## config.mk

```make
export PLATFORM = asap7
export DESIGN_NAME = riscv_run_ctrl
export DESIGN_NICKNAME = d
export VERILOG_FILES = /design/src/rtl/riscv_run_pkg.sv /design/src/rtl/riscv_sat_counter.sv /design/src/rtl/riscv_run_ctrl.sv
export SDC_FILE = /design/constraint.sdc
export NUM_CORES = 1
export LEC_CHECK = 0
export BUFFER_PORTS_ARGS = -buffer_cell BUFx2_ASAP7_75t_R
export CORE_MARGIN = 1
export CORE_UTILIZATION = 30
export CORNER = BC
export DETAILED_ROUTE_END_ITERATION = 16
export PLACE_DENSITY = 0.57
export SLEW_MARGIN = 5
export SYNTH_ARGS = -nofsm -noshare
export SYNTH_HDL_FRONTEND = slang
export SYNTH_SLANG_ARGS = --single-unit
```

## constraint.sdc

```tcl
# times in ps, capacitances in fF
create_clock -name clk -period 350 [get_ports clk]
set_input_delay 52.5 -clock clk [delete_from_list [all_inputs] [get_ports clk]]
set_output_delay 52.5 -clock clk [all_outputs]
set_load 2 [all_outputs]
```

## src/rtl/riscv_run_pkg.sv

```systemverilog
// Shared state encoding and parameter defaults for the run controller.
// Both the top level and its helpers import this package.
package riscv_run_pkg;

    typedef enum logic [1:0] {
        IDLE  = 2'd0,
        RESET = 2'd1,
        RUN   = 2'd2,
        DONE  = 2'd3
    } run_state_e;

    localparam int DEF_N_CORES    = 1;
    localparam int DEF_CNT_W      = 16;
    localparam int DEF_RST_CYCLES = 2;
    localparam int DEF_MAX_CYCLES = 24;

endpackage

```

## src/rtl/riscv_sat_counter.sv

```systemverilog
// Saturating up-counter with synchronous clear and count enable.
// Holds at all-ones instead of wrapping.
module riscv_sat_counter #(
    parameter int CNT_W = 16
) (
    input  logic             clk,
    input  logic             rst,
    input  logic             clr,
    input  logic             en,
    output logic [CNT_W-1:0] cnt
);

    always_ff @(posedge clk) begin
        if (rst || clr) begin
            cnt <= '0;
        end else if (en && (cnt != {CNT_W{1'b1}})) begin
            cnt <= cnt + {{(CNT_W-1){1'b0}}, 1'b1};
        end
    end

endmodule

```

## src/rtl/riscv_run_ctrl.sv

```systemverilog
// Run controller: resets the cores, lets them run until every core halts
// or the cycle budget expires, and reports cycle and per-core retire counts.
module riscv_run_ctrl
    import riscv_run_pkg::*;
#(
    parameter int N_CORES    = DEF_N_CORES,
    parameter int CNT_W      = DEF_CNT_W,
    parameter int RST_CYCLES = DEF_RST_CYCLES,
    parameter int MAX_CYCLES = DEF_MAX_CYCLES
) (
    input  logic                     clk,
    input  logic                     rst,
    input  logic                     start_i,
    input  logic [N_CORES-1:0]       retire_i,
    input  logic [N_CORES-1:0]       halt_i,
    output logic                     core_rst_o,
    output logic                     busy_o,
    output logic                     done_o,
    output logic                     timeout_o,
    output logic [N_CORES-1:0]       halted_o,
    output logic [CNT_W-1:0]         cycle_cnt_o,
    output logic [N_CORES*CNT_W-1:0] retire_cnt_o
);

    localparam logic [7:0]     RST_LOAD = 8'(RST_CYCLES - 1);
    localparam logic [CNT_W:0] MAX_EXT  = (CNT_W + 1)'(MAX_CYCLES);

    run_state_e     state;
    run_state_e     state_nx;
    logic [7:0]     rst_cnt;
    logic [CNT_W:0] cycle_inc;
    logic           clear;
    logic           in_run;
    logic           all_halt;
    logic           budget_end;
    logic           end_timeout;

    assign in_run     = (state == RUN);
    assign clear      = ((state == IDLE) || (state == DONE)) && start_i;
    assign all_halt   = &(halted_o | halt_i);
    assign cycle_inc  = {1'b0, cycle_cnt_o} + {{CNT_W{1'b0}}, 1'b1};
    assign budget_end = (cycle_inc == MAX_EXT);

    // A halt of every core takes precedence over the budget running out.
    always_comb begin
        state_nx    = state;
        end_timeout = 1'b0;
        case (state)
            IDLE: begin
                if (start_i) state_nx = RESET;
            end
            RESET: begin
                if (rst_cnt == 8'd0) state_nx = RUN;
            end
            RUN: begin
                if (all_halt) begin
                    state_nx = DONE;
                end else if (budget_end) begin
                    state_nx    = DONE;
                    end_timeout = 1'b1;
                end
            end
            DONE: begin
                if (start_i) state_nx = RESET;
            end
            default: state_nx = IDLE;
        endcase
    end

    always_ff @(posedge clk) begin
        if (rst) begin
            state       <= IDLE;
            rst_cnt     <= 8'd0;
            cycle_cnt_o <= '0;
            halted_o    <= '0;
            timeout_o   <= 1'b0;
            core_rst_o  <= 1'b1;
            busy_o      <= 1'b0;
            done_o      <= 1'b0;
        end else begin
            state      <= state_nx;
            core_rst_o <= (state_nx != RUN);
            busy_o     <= (state_nx == RESET) || (state_nx == RUN);
            done_o     <= (state_nx == DONE);
            if (clear) begin
                rst_cnt     <= RST_LOAD;
                cycle_cnt_o <= '0;
                halted_o    <= '0;
                timeout_o   <= 1'b0;
            end else begin
                if ((state == RESET) && (rst_cnt != 8'd0)) begin
                    rst_cnt <= rst_cnt - 8'd1;
                end
                if (in_run) begin
                    cycle_cnt_o <= cycle_inc[CNT_W-1:0];
                    halted_o    <= halted_o | halt_i;
                    timeout_o   <= end_timeout;
                end
            end
        end
    end

    for (genvar k = 0; k < N_CORES; k++) begin : g_retire
        riscv_sat_counter #(
            .CNT_W(CNT_W)
        ) u_retire_cnt (
            .clk(clk),
            .rst(rst),
            .clr(clear),
            .en (in_run && retire_i[k]),
            .cnt(retire_cnt_o[k*CNT_W +: CNT_W])
        );
    end

endmodule

```

==> results of run 1 <==
## registers in the layout, summed over array words and instances (netlist names)
signal / cells
cycle_cnt_o: 16
g_retire.u_retire_cnt.cnt: 16
rst_cnt: 8
state: 2
busy_o: 1
core_rst_o: 1
done_o: 1
halted_o: 1
timeout_o: 1
## Yosys cell counts (all sizes together)
master / instances
AOI21: 5
AO21: 5
AND5: 4
BUF: 6
NOR2: 5
OR2: 9
OR4: 7
AND2: 19
XNOR2: 14
INV: 44
AND3: 25
OA211: 4
OA22: 1
NOR3: 3
AND4: 5
OR3: 22
NAND2: 13
OR5: 3
OA31: 1
AOI221: 1
DFFHQN: 47
OAI21: 12
OA21: 5
## kinds of logic after synthesis
kind of cell	count (synthesis)
AND/OR/NAND/NOR	115
buffers and inverters	50
flip-flops	47
AO/OA/AOI/OAI	34
XOR/XNOR	14
## critical path, delay by kind of cell, from the launching register on
kind / cells / cell delay [ps]
flip-flops: 1 / 54
buffers and inverters: 2 / 58
AND/OR/NAND/NOR: 4 / 141
## routing by layer
| metal | routed length, µm | vias to the layer above | track usage [%] |
|---|---|---|---|
| M7 | 0 | - | 0 |
| M6 | 0 | 0 | 0 |
| M5 | 29 | 0 | 2.29 |
| M4 | 50 | 32 | 1.93 |
| M3 | 247 | 93 | 8.32 |
| M2 | 252 | 1193 | 11.0 |
| M1 | - | 950 | - |
## where the power goes
part / switching, mW / internal (mW) / total [mW] / leakage [nW]
clock: 0.0673 / 0.0265 / 0.0938 / 0.359
sequential: 0.00697 / 0.212 / 0.219 / 7.70
combinational: 0.0344 / 0.0311 / 0.0654 / 16.3
total: 0.109 / 0.269 / 0.378 / 24.4
## how the worst min path moves through the flow
stage / cells after the start / to / startpoint
final: 2 / state[1] / rst
after global routing: 2 / state[1] / rst
after CTS: 2 / state[1] / rst
after detailed placement: 1 / g_retire[0].u_retire_cnt.cnt[15] / g_retire[0].u_retire_cnt.cnt[15]
after global placement: 1 / g_retire[0].u_retire_cnt.cnt[15] / g_retire[0].u_retire_cnt.cnt[15]
after floorplan: 1 / g_retire[0].u_retire_cnt.cnt[15] / g_retire[0].u_retire_cnt.cnt[15]
## area by class of cell
type | instances | area, µm²
inverter | 44 | 1.92
clock inverter | 2 | 0.146
timing repair buffer | 42 | 3.08
clock buffer | 6 | 0.437
sequential | 47 | 13.7
multi-input combinational | 163 | 17.1
tap | 76 | 2.22
fill | 542 | 68.8
==> results list, run 1 <==
- Detailed placer's ending HPWL: 443 µm
- The critical path ends at rst_cnt[1].
- Clock Skews: 4.08 ps
- Dividing the synthesized area by the synthesized cell count gives 0.128 µm².
* GPL Wtd Cong: 0.542
* Cell Area, Placed: 38.1 µm²
* Hold-fix buffers at CTS: 0
- CTS-repair resized insts: 0
- Fraction of the yosys area taken by sequential cells: 41.2%
* DRC errors left: 0
* Violation count after the first detailed-routing iteration: 74
* Delay of the slowest cell on the worst path: 54 ps
- Xor/xnor cell area share of the yosys netlist: 6.79%
- Insertion delay of the later-clocked pin in the worst-skew pair: 42 ps
- Setup repair after global routing left no endpoint under its margin.
* Floorplan die area: 157 µm²
- Synthesized flop and latch total: 47
- After floorplanning, the core was divided into 38 placement rows.
- Min-delay worst type: input pin to flop
* Critical path type: flop to flop
- The area growth from synthesis to layout is 16.1%.
* Wire length of the first global-routing pass: 959 µm
- Compound-cell area share of the yosys netlist: 11.9%
* Critical path startpoint: state[1]
- The cell area that synthesis handed to floorplanning was 33.3 µm².
* Max-cap check violation count: 0
* Area share of the largest cell type after synthesis: 41.2%
- Worst r2r path cells: 6
* Maximum number of pins on one net before global-route repair: 22
- Setup-failing EPs final: 0
- Antenna diodes: 0
* Overall overflow remaining after global route: 0
- Biggest area contributors in the synthesized netlist: DFFHQNx1_ASAP7_75t_R, AND3x1_ASAP7_75t_R, XNOR2x2_ASAP7_75t_R, INVx1_ASAP7_75t_R, AND2x2_ASAP7_75t_R
- Of the total synthesized cell area, the portion taken by full adders, half adders and majority gates is 0%.
- Crit path launch type: flop
* Antenna Violating Nets Remaining: 0
- Excluding fillers, the count of instances in the completed layout stands at 380.
- The biggest area contributor in the post-synthesis netlist is DFFHQNx1_ASAP7_75t_R.
- Starting density of the core: 31.0%
- TritonCTS clock tree: done
- Total non-filler cell area in the finished layout: 38.7 µm²
- Hold slack final: 25.7 ps
* Average vias per placed instance: 5.97
- Die height: 12.5 µm
- Prior to clock tree synthesis, the placed netlist has a worst setup slack of 88.3 ps.
- For this run, the number of Yosys warnings is 1.
* DP Cell Count: 372
- Crit end category: flop
- Cells with a size suffix above 1 make up 37.8% of the layout.
- Unique cell type count in the Yosys netlist: 31
- The top cell types in the final layout, fill and taps aside, are DFFHQNx1_ASAP7_75t_R, BUFx2_ASAP7_75t_R, INVx1_ASAP7_75t_R.
- At the worst endpoint, the arrival time is 304 ps.
* Number of setup buffers added after CTS: 0
* Number of instances in the synthesized netlist: 260
- Summed over all cells, the static leakage comes to 24.4 nW.
* Core Util, Final: 36.0%
- F_max: 3.82 GHz
* Critical path required time: 392 ps
* Final net count: 308
- Final-report hold violation count: 0
- Result of the run: finished clean
* Maximum vdd drop: 0.00257 V
- The slowest stage of the critical path belongs to the cell DFFHQNx1_ASAP7_75t_R.
- Shortest period the worst path allows: 262 ps
* Wire length per cell after detailed routing: 1.53 µm
- Critical Path Fanout Max: 21
- Width of the die: 12.5 µm
- The via count of the first global-routing pass is 2189.
- By area, the combinational part of the netlist is dominated by simple AND/OR/NAND/NOR gates.
- Worst max-slew margin expressed relative to the limit: 64.4%
- Pwr dens: 9780 nW/µm²
- Counting every net in the synthesized netlist gives 265.
* Final WS setup: 88.0 ps
- The signal on the critical path passes through INVx1, NAND2x1, AND3x1, NOR2x1, BUFx3, AND2x2.
- In this run the register-to-register setup slack is 88 ps.
- Overall Global Routing Usage: 4.75%
* Final Cycle Share: 74.9%
- For this block, the routed nets add up to 580 µm of wire.
- At the pin with the least slew margin, the transition time is 114 ps.
* Number of vias in the routed layout: 2268
* Number of clock sinks: 47
- First-pass DRT Iterations: 3
* Endpoint of the worst-slack reg-to-reg timing path: rst_cnt[1]
* Sum Neg Setup Slack: 0 ps
* Reg2reg start: state[1]
- After Yosys synthesis, and, or, nand and nor cells account for 32.8% of the synthesized area.
- Number of CTS-inserted buffers: 5
- Number of buffers on the longest clock path: 2
* CTS H-tree lvls: 2
- Count of port buffers added during placement: 41
- In this run the count of I/O pins placed on the die edge is 42.
* Core area: 107 µm²
- Power comes to 0.378 mW.
* Final number of max-transition violations: 0
* Clock edge transition at the registers on the reported setup and hold paths: 31 ps
- CTS placed an instance of BUFx2_ASAP7_75t_R at the clock tree root.
No activity file was read; power rests on OpenSTA's default activity.
==> inputs of run 2 (changes only) <==
Settings changed: PLACE_DENSITY 0.57 to 0.58.
Clock period 350 ps to 220 ps, I/O delays scaled along.
==> run 2 against run 1 <==
Compared with the run above: combinational power rose by 82%; fmax is 23% higher; flip-flop and latch count is the same; final area rose by 7.9%; sequential power up 57%; critical path type unchanged.
==> results list, run 2 (synthesis gave the netlist of run 1 again) <==
- Final-report hold violation count: 0
- Maximum number of pins on one net before global-route repair: 15
- Timing analysis after detailed placement gives a worst setup slack of 5.65 ps.
- Total non-filler cell area in the finished layout: 41.7 µm²
* Clock Skews: 4.58 ps
* Final non-filler cell total: 414
- In this design, the critical path's most frequently occurring cell is OR4x1_ASAP7_75t_R.
- After filler insertion, the fill cell instance count of the layout stands at 555.
* Number of setup buffers added after CTS: 0
* Hold-fix buffers at CTS: 0
- In this run, post-CTS repair resized a total of 0 instances.
- The area growth from synthesis to layout is 25.2%.
- Overall power consumption after layout is estimated at 0.623 mW.
- The critical path goes through OR4x1, OR5x1, OAI21x1, OR4x1, XNOR2x2, AND2x2.
* Core area: 107 µm²
* Final WS setup: 7.50 ps
- 42 I/O pins were placed.
- Data arrival, critical path: 247 ps
- The initial utilization of the core area, before any placement, comes to 31.0%.
* Slack of the worst reg-to-reg path: 7 ps
- Antenna Violating Nets Remaining: 0
- Count of port buffers added during placement: 41
* Overall Global Routing Usage: 4.89%
- Critical-path cell with the highest stage delay: DFFHQNx1_ASAP7_75t_R
* Critical path required time: 255 ps
- GPL Wtd Cong: 0.520
- STA classifies the critical path endpoint as a flop.
* Maximum vdd drop: 0.00449 V
- Number of buffers on the longest clock path: 2
- The largest registers in the layout are cycle_cnt_o: 16 flops, g_retire.u_retire_cnt.cnt: 16 flops, rst_cnt: 8 flops.
- Cell Area, Placed: 41.0 µm²
- Floorplan die area: 157 µm²
- Via count of the first global-routing pass: 2345
- Core Util, Final: 38.8%
- 0 antenna diodes ended up in the layout.
* Number of CTS-inserted buffers: 5
* Largest delay contributor family on the critical path: simple AND/OR/NAND/NOR gates
- Static leakage: 29.3 nW
- Wire length of the first global-routing pass: 1.00 mm
- In the final timing run, aggregate negative setup slack is 0 ps.
- Clock tree root buffer cell: BUFx2_ASAP7_75t_R
* First-pass DRT Iterations: 2
- Along the worst path, the maximum fanout reaches 6.
- The first routing iteration left 14 violations.
* Final Cycle Share: 96.6%
- The HPWL after detailed placement is 482 µm.
- Setup repair after global routing left no endpoint under its margin.
* Hold slack final: 3.91 ps
* Die height: 12.5 µm
- Result of the run: finished clean
- By startpoint and endpoint, the worst setup path is classified as flop to flop.
- Clock edge transition at the registers on the reported setup and hold paths: 34 ps
- Number of clock sinks: 47
- Worst max-slew margin expressed relative to the limit: 82.9%
- Crit path buf inv count: 0
- STA classifies the critical path startpoint as a flop.
- TritonCTS built the clock tree.
- After the last flow step, the layout net total stands at 342.
- Max-cap violations in this run came to 0.
- Setup-failing EPs final: 0
* Pwr dens: 14900 nW/µm²
* Overall overflow remaining after global route: 0
* DRC errors left: 0
- Wire length per cell after detailed routing: 1.44 µm
* Measured slew at the worst slew-check pin: 54.9 ps
* CTS H-tree lvls: 2
- Clock latency on the worst-skew pair, taken at its later pin, is 42 ps.
- The routed layout has 2383 vias.
* Min-delay worst type: input pin to flop
- Width of the die: 12.5 µm
- Derived from the worst setup path, the maximum achievable clock frequency is 4.71 GHz.
- Share of final-layout standard cells stronger than drive strength 1: 44.1%
- The floorplan has 38 rows.
- Average vias per placed instance: 5.76
- Leading cell types in the layout, fill and taps excluded: DFFHQNx1_ASAP7_75t_R, BUFx2_ASAP7_75t_R, INVx1_ASAP7_75t_R
- Shortest period the worst path allows: 213 ps
- Wires add up to 595 µm.
* DP Cell Count: 405
- Delay of the slowest cell on the worst path: 46 ps
- The number of max-slew violations in the final report came to 0.
-- run 2: changes by cell type in the layout (fill, tap and decap cells not counted), sizes merged --
cell	delta
INV	-1
BUF	+35
-- run 2: worst paths after layout --
| check | start | endpoint | depth (start not counted) |
|---|---|---|---|
| worst max-delay path | g_retire[0].u_retire_cnt.cnt[9] | g_retire[0].u_retire_cnt.cnt[10] | 6 |
| worst min register to register | g_retire[0].u_retire_cnt.cnt[15] | g_retire[0].u_retire_cnt.cnt[15] | 1 |
| worst max register to register | g_retire[0].u_retire_cnt.cnt[9] | g_retire[0].u_retire_cnt.cnt[10] | 6 |
| worst min-delay path | rst | state[1] | 2 |
-- run 2: power by group --
group          switching, mW  internal [mW]  leakage (nW)
sequential           0.00633          0.337          7.70
combinational         0.0611         0.0581          21.2
clock                  0.108         0.0518         0.429
-- run 2: area by class of cell --
type / count / area [µm²] / area share, %
clock inverters: 1 / 0.102 / 0.245
clock buffers: 7 / 0.554 / 1.33
multi-input cells: 163 / 17.1 / 41.1
flip-flops and latches: 47 / 13.7 / 32.9
well taps: 76 / 2.22 / 5.31
repair buffers: 76 / 6.05 / 14.5
inverters: 44 / 1.92 / 4.62
-- run 2: layer usage --
metal  wire, µm  track usage (%)  part of all wire, %
M7            0                0                    0
M6            0                0                    0
M5           26             1.80                  4.4
M4           43             1.77                  7.2
M3          280             9.83                   47
M2          243             10.5                   41
-- run 2: worst register-to-register path: stages (launching register included) --
cell                  delay (ps)
DFFHQNx1_ASAP7_75t_R          46
OR4x1_ASAP7_75t_R             30
OR5x1_ASAP7_75t_R             41
OAI21x1_ASAP7_75t_R           23
OR4x1_ASAP7_75t_R             26
XNOR2x2_ASAP7_75t_R           24
AND2x2_ASAP7_75t_R            14
==> inputs of run 3 (changes only) <==
Settings changed: PLACE_DENSITY 0.58 to 0.57, TNS_END_PERCENT set to 5.
Clock period 220 ps to 206 ps, I/O delays scaled along.
==> run 3 against run 2 <==
Compared with the run above: first-iteration DRC count increased to 3.8 times the previous value; critical path depth unchanged; die area unchanged; worst setup slack got worse by 6.1 ps; hold slack got worse by 1.8 ps; largest power group unchanged.
==> results list, run 3 (synthesis gave the netlist of run 1 again) <==
- The critical path starts at g_retire[0].u_retire_cnt.cnt[8].
- In the routed design, unresolved DRC markers number 0.
- Worst r2r path cells: 6
- IR analysis of the VDD net gives a maximum drop of 0.00521 V.
- Crit path buf inv count: 1
- DP Cell Count: 416
- CTS H-tree lvls: 2
- The worst setup path is captured at a flop.
* Combinational cell fraction of total power: 19.4%
- Portion of total power attributed to sequential cells: 52.6%
- The worst setup path is launched from a flop.
- Max-cap check violation count: 0
- The repair_antennas step left the layout with diodes totalling 0.
- The core region is 107 µm².
- In this run the static leakage power is 32.0 nW.
- Clock tree root buffer cell: BUFx2_ASAP7_75t_R
* Violation count after the first detailed-routing iteration: 53
- Share of total power consumed by net switching: 27.0%
- Share of final-layout standard cells stronger than drive strength 1: 47.0%
- Data arrives at the worst endpoint at 246 ps.
- The hold violation count in the final report came to 0.
- The worst setup path is of the flop to flop kind.
* Via count of the first global-routing pass: 2434
- Setup-failing EPs final: 0
- The congestion estimate from routability-driven global placement came to 0.534.
- The most numerous cell type found on the critical path is OR3x1_ASAP7_75t_R.
- Count of port buffers added during placement: 41
- OpenSTA, run right after detailed placement, puts the worst setup slack at -3.05 ps.
- For the pin with the worst max-slew slack, the measured transition is 66.6 ps.
- Critical path required time: 247 ps
* Overall overflow remaining after global route: 0
- Dividing the detail-routed wire length by the instance count gives 1.46 µm.
- Net Sw Power: 0.188 mW
* Final Cycle Share: 99.3%
- Result of the run: finished clean
* Wire length of the first global-routing pass: 1.04 mm
- Number of vias in the routed layout: 2483
* Leading cell type in the layout, fill and taps excluded: BUFx2_ASAP7_75t_R
- The wire-length estimate of the detail-placed layout is 498 µm.
- Headroom to the max-slew limit came out at 79.2%.
- Antenna Violating Nets Remaining: 0
- Floorplan die area: 157 µm²
- After detailed placement, the total cell area comes to 42.2 µm².
- Reg2reg start: g_retire[0].u_retire_cnt.cnt[8]
- Clock edge transition at the registers on the reported setup and hold paths: 33 ps
- Final WS setup: 1.39 ps
- Largest registers: cycle_cnt_o: 16 flops, g_retire.u_retire_cnt.cnt: 16 flops, rst_cnt: 8 flops
- Final number of max-transition violations: 0
* Total non-filler cell area in the finished layout: 43.2 µm²
- Pwr dens: 16100 nW/µm²
* Hold-fix buffers at CTS: 0
- Cells fill 40.2% of the core in the end.
- Clock Skews: 3.94 ps
- Starting density of the core: 31.0%
- Part of the total power dissipated in the clock network: 28.0%
- The completed layout was analyzed and its total power is 0.697 mW.
* Crit path depth: 6
- Overall Global Routing Usage: 5.18%
- 42 I/O pins were placed.
* Critical Path Fanout Max: 2
- TritonCTS clock tree: done
- In this design, the stage delay of the slowest critical-path cell is 47 ps.
- Cell-by-cell trace of the critical path: OR4x1, OR5x1, BUFx3, OR3x1, OR3x1, OA211x2
* Number of buffers on the longest clock path: 2
- Hold slack final: 2.11 ps
* Internal power: 0.509 mW
* Area growth from synthesis to final layout: 29.9%
- F_max: 4.89 GHz
- Final non-filler cell total: 427
* First-pass DRT Iterations: 3
- At the later pin of the worst-skew pair, clock insertion delay measures 42 ps.
* Average vias per placed instance: 5.81
* Width of the die: 12.5 µm
* Number of CTS-inserted buffers: 5
- The initialized floorplan defines 38 standard-cell rows.
- Shortest period the worst path allows: 205 ps
- Number of clock sinks: 47
- In this run the most critical hold path is launched from rst.
- The net count of the finished layout is 355.
* Hold Path Stages: 2
- The die is 12.5 µm tall.
* Critical-path cell with the highest stage delay: DFFHQNx2_ASAP7_75t_R
* Total length of routed wires: 622 µm
- Min-delay worst type: input pin to flop
- Setup repair after global routing could not meet its margin everywhere.
* Sum Neg Setup Slack: 0 ps
* Leading cell types in the layout, fill and taps excluded: BUFx2_ASAP7_75t_R, DFFHQNx1_ASAP7_75t_R, INVx1_ASAP7_75t_R, BUFx3_ASAP7_75t_R, AND3x1_ASAP7_75t_R
- Grouping stages by cell kind, the critical path spends the most delay in simple AND/OR/NAND/NOR gates.
- Maximum number of pins on one net before global-route repair: 15
-- run 3: cell count changes in the layout (fill, tap and decap cells not counted), sizes merged --
cell	before	now
BUF	83	96
-- run 3: metal layers --
metal	vias up	global-route usage [%]	wire (µm)
M5	0	1.43	25
M3	87	10.3	283
M6	0	0	0
M4	25	2.08	46
M1	1044	-	-
M7	-	0	0
M2	1327	11.6	267
-- run 3: area by class of cell --
cell class / instances / area (µm²)
Multi-Input combinational cell: 163 / 17.2
Timing Repair Buffer: 89 / 7.42
Clock inverter: 1 / 0.0729
Sequential cell: 47 / 13.7
Fill cell: 528 / 64.2
Clock buffer: 7 / 0.714
Tap cell: 76 / 2.22
Inverter: 44 / 1.92
-- run 3: what timing repair did --
| action | CTS | global route |
|---|---|---|
| hold endpoints to repair | 0 | 0 |
| pin swaps | 0 | 11 |
| setup endpoints to repair | 5 | 8 |
| setup buffers | 1 | 2 |
| gates resized for setup | 0 | 1 |
-- run 3: power by group through the flow --
stage / Clock (mW) / Sequential [mW] / Combinational (mW)
finish: 0.195 / 0.366 / 0.135
global route: 0.208 / 0.368 / 0.142
CTS: 0.199 / 0.367 / 0.135
detailed placement: 0 / 0.380 / 0.134
global placement: 0 / 0.380 / 0.134
floorplan: 0 / 0.382 / 0.100
-- run 3: worst paths after layout --
| kind | to | slack [ps] |
|---|---|---|
| max reg2reg | g_retire[0].u_retire_cnt.cnt[14] | 1 |
| min | state[1] | 2 |
| max | g_retire[0].u_retire_cnt.cnt[14] | 1 |
| min reg2reg | g_retire[0].u_retire_cnt.cnt[15] | 41 |
